### src/rtl/memy_stream_loader.sv
// Streams one frame of samples into memory Y, then starts the coprocessor on it; writes land one cycle after acceptance.
// s_ready drops from the final beat until the coprocessor reports done; overlong frames are drained without writes and flagged.
module memy_stream_loader #(
    parameter int DATA_WIDTH = 8,
    parameter int ADDR_WIDTH = 5
) (
    input  logic                  clk,
    input  logic                  rstn,
    input  logic [DATA_WIDTH-1:0] s_data,
    input  logic                  s_valid,
    input  logic                  s_last,
    output logic                  s_ready,
    output logic                  memY_wr_en,
    output logic [ADDR_WIDTH-1:0] memY_wr_addr,
    output logic [DATA_WIDTH-1:0] memY_wr_data,
    output logic [ADDR_WIDTH-1:0] sizeY,
    output logic                  start,
    input  logic                  busy,
    input  logic                  done,
    output logic                  frame_err
);

    typedef enum logic [2:0] {IDLE, LOAD, DRAIN, ARM, WAIT_DONE} state_t;

    // Address of the last beat that fits: 2^ADDR_WIDTH-2 (the frame holds 2^ADDR_WIDTH-1 beats).
    localparam logic [ADDR_WIDTH-1:0] LAST_ADDR = {{(ADDR_WIDTH-1){1'b1}}, 1'b0};

    state_t                state;
    state_t                stateNext;
    logic                  rdyEn;
    logic [ADDR_WIDTH-1:0] cnt;
    logic                  accept;
    logic                  armed;

    assign s_ready = rdyEn && (state == IDLE || state == LOAD || state == DRAIN);
    assign accept  = s_valid && s_ready;
    // ARM is entered with the final write still in flight; start waits until that write has landed.
    assign armed   = (state == ARM) && !memY_wr_en;
    assign start   = armed;

    always_ff @(posedge clk or negedge rstn) begin
        if (!rstn) begin
            state <= IDLE;
            rdyEn <= 1'b0;
        end else begin
            state <= stateNext;
            rdyEn <= 1'b1;
        end
    end

    always_comb begin
        stateNext = state;
        case (state)
            IDLE: begin
                if (accept) stateNext = s_last ? ARM : LOAD;
            end
            LOAD: begin
                if (accept) begin
                    if (s_last)                 stateNext = ARM;
                    else if (cnt == LAST_ADDR)  stateNext = DRAIN;
                end
            end
            DRAIN: begin
                if (accept && s_last) stateNext = IDLE;
            end
            ARM: begin
                if (armed) begin
                    if (done)      stateNext = IDLE;
                    else if (busy) stateNext = WAIT_DONE;
                end
            end
            WAIT_DONE: begin
                if (done) stateNext = IDLE;
            end
            default: stateNext = IDLE;
        endcase
    end

    always_ff @(posedge clk or negedge rstn) begin
        if (!rstn) begin
            cnt          <= '0;
            memY_wr_en   <= 1'b0;
            memY_wr_addr <= '0;
            memY_wr_data <= '0;
            sizeY        <= '0;
            frame_err    <= 1'b0;
        end else begin
            memY_wr_en <= 1'b0;
            if (accept && state == IDLE) begin
                memY_wr_en   <= 1'b1;
                memY_wr_addr <= '0;
                memY_wr_data <= s_data;
                cnt          <= ADDR_WIDTH'(1);
                frame_err    <= 1'b0;
                if (s_last) sizeY <= ADDR_WIDTH'(1);
            end else if (accept && state == LOAD) begin
                memY_wr_en   <= 1'b1;
                memY_wr_addr <= cnt;
                memY_wr_data <= s_data;
                cnt          <= cnt + 1'b1;
                if (s_last)                sizeY     <= cnt + 1'b1;
                else if (cnt == LAST_ADDR) frame_err <= 1'b1;
            end
        end
    end

endmodule
### config.mk
export PLATFORM = asap7
export DESIGN_NAME = memy_stream_loader
export DESIGN_NICKNAME = d
export VERILOG_FILES = /design/src/rtl/memy_stream_loader.sv
export SDC_FILE = /design/constraint.sdc
export NUM_CORES = 1
export LEC_CHECK = 0
export BUFFER_PORTS_ARGS = -buffer_cell BUFx4_ASAP7_75t_R
export CORE_AREA = 1 1 7.9 8.1
export CORNER = TC
export DETAILED_ROUTE_END_ITERATION = 10
export DIE_AREA = 0 0 8.9 9.1
export PLACE_DENSITY = 0.74
export SYNTH_ARGS = -nofsm -noshare
export SYNTH_HDL_FRONTEND = slang
export SYNTH_SLANG_ARGS = --single-unit
### constraint.sdc
# times in ps, capacitances in fF
create_clock -name clk -period 244 [get_ports clk]
set_clock_uncertainty 5 [all_clocks]
set_input_delay 12.2 -clock clk [delete_from_list [all_inputs] [get_ports clk]]
set_output_delay 12.2 -clock clk [all_outputs]
set_load 1 [all_outputs]
Word-level counts from Yosys, hierarchy flattened --
Cells that the tools add are included. Widths: inputs -> output; s select.
Word-level totals: flip-flop bits (word level) 29
Cells by class: $add $sub $neg 1, equal/unequal tests 15, mux-type cells 27, reduce and logical (&&, ||, !) cells 15
Operators with widths (number):
- $mux 5 | 8
- $mux 3 | 9
- $mux 8 | 2
- $pmux 3 s5 | 1
- $ne 2x2->1 const B | 6
- $reduce_and 7->1 | 1
- $eq 3x2->1 const B | 2
- $logic_and 1x1->1 | 6
- $mux 1 | 6
- $reduce_and 3->1 | 2
- $add 5x1->5 const B | 1
- $eq 5x5->1 const B | 1
- $ne 2x1->1 const B | 2
- $reduce_bool 2->1 | 2
- $eq 3x1->1 const B | 1
- $eq 3x3->1 const B | 1
- $logic_not 3->1 | 1
- $ne 3x2->1 const B | 1
- $ne 3x3->1 const B | 1
- $logic_or 1x1->1 | 2
- $mux 2 | 1
- $logic_not 1->1 | 1

Longest topological paths before layout --
Gate-level depths: netlist (run 1).
depth after elaboration 8, gate-level depth with buffers 7, gate-level depth less buffers 6

Worst setup path after synthesis (run 1) --
No wires, ideal clock.
path kind reg-to-reg, start reg state[1], end reg frame_err, setup time 18.9 ps, arrival time 223.1 ps, required time 220.1 ps, path slack -3.0 ps, stages on the path, launching flop included 8, buffers on the path 2, path through DFFASRHQNx1 BUFx6f NAND2x2 OR3x2 INVx5 BUFx12f AND3x1 OA22x2
On the way: longest elaborated chain between the ends 8, elaborated cells between the ends (all ways) 14, classes of those cells 3 x eq/ne; 1 x mux; 10 x reduce/logical
RTL lines:
- from (decl) | RTL line 28 | state_t state;
- from (signal assigned) | RTL line 46 | state <= stateNext;
- $eq 3x1->1 / $logic_not 3->1 (equally long branches) | RTL line 35, 96, 89
- $logic_or 1x1->1 (2 in series) | RTL line 35 | assign s_ready = rdyEn && (state == IDLE || state == LOAD || state == DRAIN);
- $logic_and 1x1->1 | RTL line 35
- $logic_and 1x1->1 | RTL line 36 | assign accept = s_valid && s_ready;
- $logic_and 1x1->1, on equally long branches | RTL line 89, 96
- $ne 2x1->1 (no line) / $reduce_bool 2->1 (equally long branches)
- $reduce_and 3->1 (no line)
- to (signal assigned) | RTL line 86 | frame_err <= 1'b0;
- to (signal assigned) | RTL line 94 | frame_err <= 1'b0;
- to (signal assigned) | RTL line 102 | else if (cnt == LAST_ADDR) frame_err <= 1'b1;
- to (decl) | RTL line 20 | output logic frame_err
Parallel ways exist; a longest one is shown, timed or not. A chain may end at the register's enable or synchronous reset.

Worst setup path in the final report (run 1) --
start reg cnt[2], end reg state[2]
On the way: longest elaborated chain between the ends 3
RTL lines:
- from (decl) | RTL line 31 | logic [ADDR_WIDTH-1:0] cnt;
- from (signal assigned) | RTL line 100 | cnt <= cnt + 1'b1;
- $eq 5x5->1 | RTL line 60 | else if (cnt == LAST_ADDR) stateNext = DRAIN;
- $ne 3x2->1 (no line)
- $reduce_and 7->1 (no line)
No other way between the ends.

==> results of run 1 <==
[state kept, by name, summed over array words and instances, names as in the netlist]
signal	count
frame_err	1
rdyEn	1
state	3
cnt	5
sizeY	5
memY_wr_en	1
memY_wr_data	8
memY_wr_addr	5
[report_power, final]
part / internal, uW / total [uW] / leakage (uW) / switching, uW
logic: 217 / 379 / 0.0202 / 161
registers: 201 / 231 / 0.00474 / 30.7
clock network: 65.0 / 112 / 0.00113 / 47.4
total: 483 / 722 / 0.0261 / 240
[stage by stage]
step                      hold WS, ps  TNS (ps)  cell area (um^2)  total power [uW]  cells
after global placement           22.6     -1.28              28.8               564    279
after floorplan                 -14.0     -2.06              23.4               450    184
after detailed placement         23.2     -2.82              28.8               567    279
after global routing             5.22     -11.6              32.1               748    312
final                            8.07     -3.54              32.1               722    312
after CTS                        6.18         0              31.3               706    307
[layout make-up]
cell class / instances / area share
Clock buffer: 8 / 0.0286
Inverter: 34 / 0.0486
Multi-Input combinational cell: 83 / 0.266
Sequential cell: 29 / 0.343
Tap cell: 52 / 0.0473
Tie cell: 30 / 0.0409
Timing Repair Buffer: 76 / 0.225
[timing repair]
| action | 4_1_cts | 5_1_grt |
|---|---|---|
| endpoints found under the setup margin | 12 | 15 |
| setup buffers | 9 | 5 |
| endpoints found under the hold margin | 40 | 0 |
| hold buffers | 11 | 0 |
| gates resized for setup | 1 | 10 |
| pin swaps | 2 | 7 |
[Yosys cell counts]
cell and number:
INVx1 33, DFFASRHQNx1 29, AO21x1 19, AND2x2 10, OR3x1 9, AND3x1 4
BUFx2 4, NAND2x1 4, OAI21x1 4, OAI22x1 4, AND4x1 3, AOI21x1 3
NOR2x1 3, OA211x2 3, OA21x2 3, AND5x1 2, BUFx12f 2, BUFx6f 2
NAND2x2 2, OR2x2 2, OR4x1 2, XNOR2x2 2, AO22x2 1, INVx5 1
OA22x2 1, OR3x2 1, TIEHIx1 1, XOR2x2 1
[worst min-delay path by stage]
stage | from | cells after the start | to
after global routing | done | 4 | state[2]
after floorplan | rstn | 0 | cnt[0]
after CTS | done | 4 | state[2]
final | done | 4 | state[2]
after detailed placement | rstn | 1 | memY_wr_data[4]
after global placement | rstn | 1 | memY_wr_data[4]
[worst reg2reg max path, stage by stage, from the launching register on]
cell and delay (ps):
DFFASRHQNx1 75, INVx1 21, AND5x1 46, OA211x2 36, AND2x4 23, AO21x1 20
[cell families after synthesis]
logic type	Yosys count	synth area share
other	1	0.00198
buffers and inverters	42	0.120
DFF	29	0.497
xor gates and xnor gates	3	0.0218
and+or+nand+nor	42	0.178
AOI/OAI and AO/OA	38	0.181
[metal layers]
metal	wire [um]	vias up
M1	-	676
M4	43	34
M6	0	0
M7	0	-
M3	213	102
M2	144	900
M5	26	2
==> results.md, run 1 <==
* Buffering stage count on the worst path with inverters included at 1
* Max Freq at 4070 MHz
* Outcome: finished with violations
* Destination of the worst register-to-register timing path: state[2]
* Seq cells post-synth at 29
* Last weighted congestion value of the routability-driven placer at roughly 0.52
* Antenna Diode Count at 0
* Critical path start-end classification: register to register
* M4 Usage GRT at 0.0293
* Yosys cell types at 28
* Hold Vio Cnt, Final at 0
* Violated checks: negative setup slack
* Fin crit period at ~250 ps
* Crit. End Element: register
* Family with the most delay on the worst path: flip-flops
* Worst setup SP type: register
* Total via count after detailed routing at 1714
* Overall die area at 81.0 um^2
* Clock root buffer: BUFx2
* Inserted Clock Buffers at 5
* Reg2reg path depth at 5
* Clock sink count at 29
* Post-route clock period utilization at 1.01
* HPWL after DPL at 313 um
* Largest net degree at the start of global routing at 30
* Initial DRC count at 25
* Fillcell total at 257
* Boundary pin count at 36
* Final-report max-slew violation count at 0
* Routed WL per cell at roughly 1.4 um
* Sequential cell area fraction in the yosys report at 0.497
* Power per unit of standard cell area at 22500 nW/um^2
* Gr usage total at 0.0698
* Cells after Synth at 155
* M2 track utilization from global routing at 0.142
* Global-route wire length before repair at roughly 700 um
* Routed Antenna Nets at 0
* Insertion delay to the later sink of the worst-skew pair at 50 ps
* Total number of H-tree levels at 2
* Max_cap viols at 0
* Avg Inst Size Synth at approximately 0.14 um^2
* Routed WL at 428 um
* Detailed-routing iteration count for the pre-antenna-repair pass at 3
* Storage cell area at around 11 um^2
* Multi-input gate area in the final layout at 8.54 um^2
* Clock-pin slew on the worst setup and hold paths at 29 ps
* Critical-path cell with the highest stage delay: DFFASRHQNx1
* Fraction of synthesized cell area taken by the top area cell type at 0.497
* Least-Margin Pin Slew at 125 ps
* Input/output buffers at 35
* DR DRC count at 0
* Synthesis warning total at 1
* Number of setup violations in the final report at 2
* CP cell instances: INVx1 -> AND5x1 -> OA211x2 -> AND2x4 -> AO21x1
* Startpoint of the most critical register-to-register path: cnt[2]
* Largest vdd supply drop at 4760 uV
* TritonCTS clock tree: done
* Deepest clock path buffer count at 2
* Rows at 26
* Area inside the core boundary at 48.1 um^2
* Final critical-path setup slack at -2.00 ps
* Worst-case register-to-register setup slack at -2 ps
* Post-synthesis instance area at 22.1 um^2
* Layout overhead on the synthesized area at 45.0%
* DIE WIDTH at roughly 8.9 um
* Hold WC Path Type: input port to register
* Leading area contributor after synthesis: DFFASRHQNx1
* Initial Utilization at 0.459
* Static Leakage at roughly 0.026 uW
* Most frequent standard cell in the layout excluding fill and tap cells: BUFx4
* Worst Setup Slack post-DPL at -2.10 ps
* Commonest non-fill, non-tap cells in the layout: 35 x BUFx4, 32 x INVx1, 30 x TIEHIx1
* Via count of the first global-routing pass at 1638
* Via density per instance at 5.49
* Number of nets in the layout at 273
* Dominant cells by area after synthesis: DFFASRHQNx1 50%, AO21x1 7.5%, INVx1 6.5%
* Worst setup path start: cnt[2]
* RSZ-0062 raised after global routing: true
* Critical-path maximum fanout at 4
* Vertical die dimension at 9.10 um
* Utilization of the core after routing at 0.666
* Arrival time at the worst endpoint at 272 ps
* Share of post-route cells with drive strength above 1 at 0.435
* Relative max-transition margin at 0.610
* Busiest layer in global routing: M2
* M3 Track Usage GR at 0.138
* CP Depth at 5
* Crit path largest cell delay at 75 ps
* CP Capture Point: state[2]
* Crit path required time at 270 ps
* Remaining global-route overflow at 0
(Power assumes the default switching activity.)
==> run 2: changes to the inputs <==
CTS_BUF_LIST = BUFx8_ASAP7_75t_R BUFx16f_ASAP7_75t_R   (was default)
TNS_END_PERCENT = 30   (was default)
==> run 2 against run 1 <==
The run now ends clean; non-clock buffer count shrank 11; largest cell class unchanged; critical path depth is the same; clock power rose by 31%; die area did not move; critical path type unchanged.
==> results.md, run 2 (same netlist as run 1, synthesis figures left out) <==
* Number of setup violations in the final report at 0 (-2)
* Max_cap viols at 0 (unchanged)
* Min-delay src: s_data[0]
* Fraction of power spent switching nets at 0.320 (-0.0120)
* Reg with most FFs: memY_wr_data
* Last weighted congestion value of the routability-driven placer at 0.520 (unchanged)
* Largest vdd supply drop at 4860 uV (+2.0%)
* Worst-case register-to-register setup slack at 2 ps (+4 ps)
* Total via count after detailed routing at 1655 (-3.4%)
* Detailed-routing iteration count for the pre-antenna-repair pass at 2 (-1)
* Arrival time at the worst endpoint at 278 ps (+6 ps)
* Input/output buffers at 35 (unchanged)
* Worst hold margin at 5.59 ps (-2.48 ps)
* Layout overhead on the synthesized area at 42.6%
* Critical-path maximum fanout at 8 (+4)
* M4 wirelength from detailed routing at 40 um (-7.0%)
* Max reg flops at 8 (unchanged)
* Utilization of the core after routing at 0.655 (-0.0112)
* DIE WIDTH at 8.90 um (unchanged)
* Via count of the first global-routing pass at 1559 (-4.8%)
* Max Freq at 4140 MHz (+1.7%)
* Count of non-filler cells in the finished layout at 302 (-3.2%)
* Final-report max-slew violation count at 0 (unchanged)
* Clock-pin slew on the worst setup and hold paths at 14 ps (-16 ps)
* Least-Margin Pin Slew at 127 ps (+2.77 ps)
* Hold WC Path Type: input port to register
* Worst Hold Endpoint: memY_wr_data[0]
* Wire length on M2 at 148 um (+2.8%)
* Antenna Diode Count at 0 (unchanged)
* Critical path start-end classification: register to register
* Power per unit of standard cell area at 23600 nW/um^2 (+5.0%)
* Total number of H-tree levels at 2 (unchanged)
* Worst Setup Slack post-DPL at -2.10 ps (unchanged)
* TritonCTS clock tree: done
* HPWL after DPL at 313 um (unchanged)
* Internal power contribution at 507 uW (+5.1%)
* Remaining global-route overflow at 0 (unchanged)
* Number of placed instances with taps included at 279 (unchanged)
* Cells on Worst Hold Path at 3 (-1)
* DR DRC count at 0 (unchanged)
* Clock sink count at 29 (unchanged)
* Initial Utilization at 0.459 (unchanged)
* Vertical die dimension at 9.10 um (unchanged)
* Insertion delay to the later sink of the worst-skew pair at 46 ps (-4 ps)
* Boundary pin count at 36 (unchanged)
* Global-route wire length before repair at 662 um (-4.6%)
* Fillcell total at 259 (+0.78%)
* Inserted Clock Buffers at 5 (unchanged)
* Share of total power in sequential cells at 0.312 (-0.008)
* Commonest non-fill, non-tap cells in the layout: 35 x BUFx4, 33 x INVx1, 30 x TIEHIx1
* Routed M3 length at 212 um (-0.47%)
* Fin crit period at 242 ps (-4.17 ps)
* Destination of the worst register-to-register timing path: state[2]
* Static Leakage at 0.0257 uW (-1.7%)
* Gr usage total at 0.0656 (-0.00425)
* Overall die area at 81.0 um^2 (unchanged)
* Post-route clock period utilization at 0.991 (-0.0171)
* Crit. End Element: register
* Combinational fraction of design power at 0.491 (-0.033)
* Routed Antenna Nets at 0 (unchanged)
* Hold Vio Cnt, Final at 0 (unchanged)
* Area inside the core boundary at 48.1 um^2 (unchanged)
* Relative max-transition margin at 0.602 (-0.00867)
* Total power at 746 uW (+3.3%)
* Deepest clock path buffer count at 2 (unchanged)
* Initial DRC count at 26 (+4.0%)
* Most frequent standard cell in the layout excluding fill and tap cells: BUFx4
* Startpoint of the most critical register-to-register path: state[1]
* Rows at 26 (unchanged)
* Crit path required time at 280 ps (+10 ps)
* Clock root buffer: BUFx8
* Largest net degree at the start of global routing at 30 (unchanged)
* Worst setup SP type: register
* Clock Power Share at 0.198 (+0.042)
* RSZ-0062 raised after global routing: true
* Final critical-path setup slack at 2.17 ps (+4.17 ps)
* Routed WL at 422 um (-1.4%)
* Via density per instance at 5.48 (-0.24%)
* Outcome: complete, no violations
* Number of nets in the layout at 263 (-3.7%)
* NetSw at 238 uW (-0.49%)
* Share of post-route cells with drive strength above 1 at 0.404 (-0.0306)
* Routed WL per cell at 1.40 um (+1.9%)
* Reg2reg path depth at 5 (unchanged)
## run 2: cell types whose count changed in the layout (fill, tap and decap cells not counted), sizes merged
cell	delta
INV	+2
BUF	-12
## run 2: worst max path at each step
stage	depth (start not counted)	from	endpoint	slack [ps]
after floorplan	7	state[1]	frame_err	-2
after global placement	5	cnt[1]	state[2]	-1
after detailed placement	5	cnt[1]	state[2]	-2
after CTS	6	state[2]	state[2]	0.4
after global routing	5	state[1]	state[2]	-2
final	5	state[1]	state[2]	2
## run 2: stage by stage
| stage | setup TNS [ps] | cell area [um^2] |
|---|---|---|
| finish | 0 | 31.5 |
| global route | -5.42 | 31.5 |
| CTS | 0 | 30.5 |
| detailed placement | -2.82 | 28.8 |
| global placement | -1.28 | 28.8 |
| floorplan | -2.06 | 23.4 |
## run 2: worst max-delay path, cell delays in order (launching register included)
cell and delay (ps):
DFFASRHQNx1 69, BUFx3 34, OR4x1 36, OA211x2 45
AND2x4 25, AO21x1 22
## run 2: what timing repair did
item                                   in CTS  in global routing
pin swaps                                   1                  3
setup endpoints to repair                   5                 14
setup buffers                               2                 10
gates cloned                                0                  1
hold buffers                                2                  0
endpoints found under the hold margin      29                  0
resized for setup                           2                  3
## run 2: cell type report
| type | count | area, um^2 | area share |
|---|---|---|---|
| flip-flops and latches | 29 | 11.0 | 0.349 |
| clock inverters | 1 | 0.0583 | 0.00185 |
| repair buffers | 65 | 6.34 | 0.201 |
| inverters | 34 | 1.55 | 0.0490 |
| clock buffers | 7 | 1.22 | 0.0388 |
| multi-input cells | 83 | 8.49 | 0.269 |
| tie cells | 30 | 1.31 | 0.0416 |
| repair inverters | 1 | 0.0583 | 0.00185 |
| well taps | 52 | 1.52 | 0.0481 |
## run 2: per-layer routing
layer / part of all wire / global-route usage
M2: 0.35 / 0.137
M3: 0.50 / 0.130
M4: 0.095 / 0.0298
M5: 0.052 / 0.0249
M6: 0 / 0
M7: 0 / 0
## run 2: power groups by stage
| stage | Clock (uW) | Combinational (uW) | Sequential (uW) |
|---|---|---|---|
| after floorplan | 0 | 214 | 237 |
| after global placement | 0 | 324 | 240 |
| after detailed placement | 0 | 326 | 241 |
| after CTS | 149 | 341 | 234 |
| after global routing | 153 | 382 | 236 |
| final | 147 | 366 | 233 |
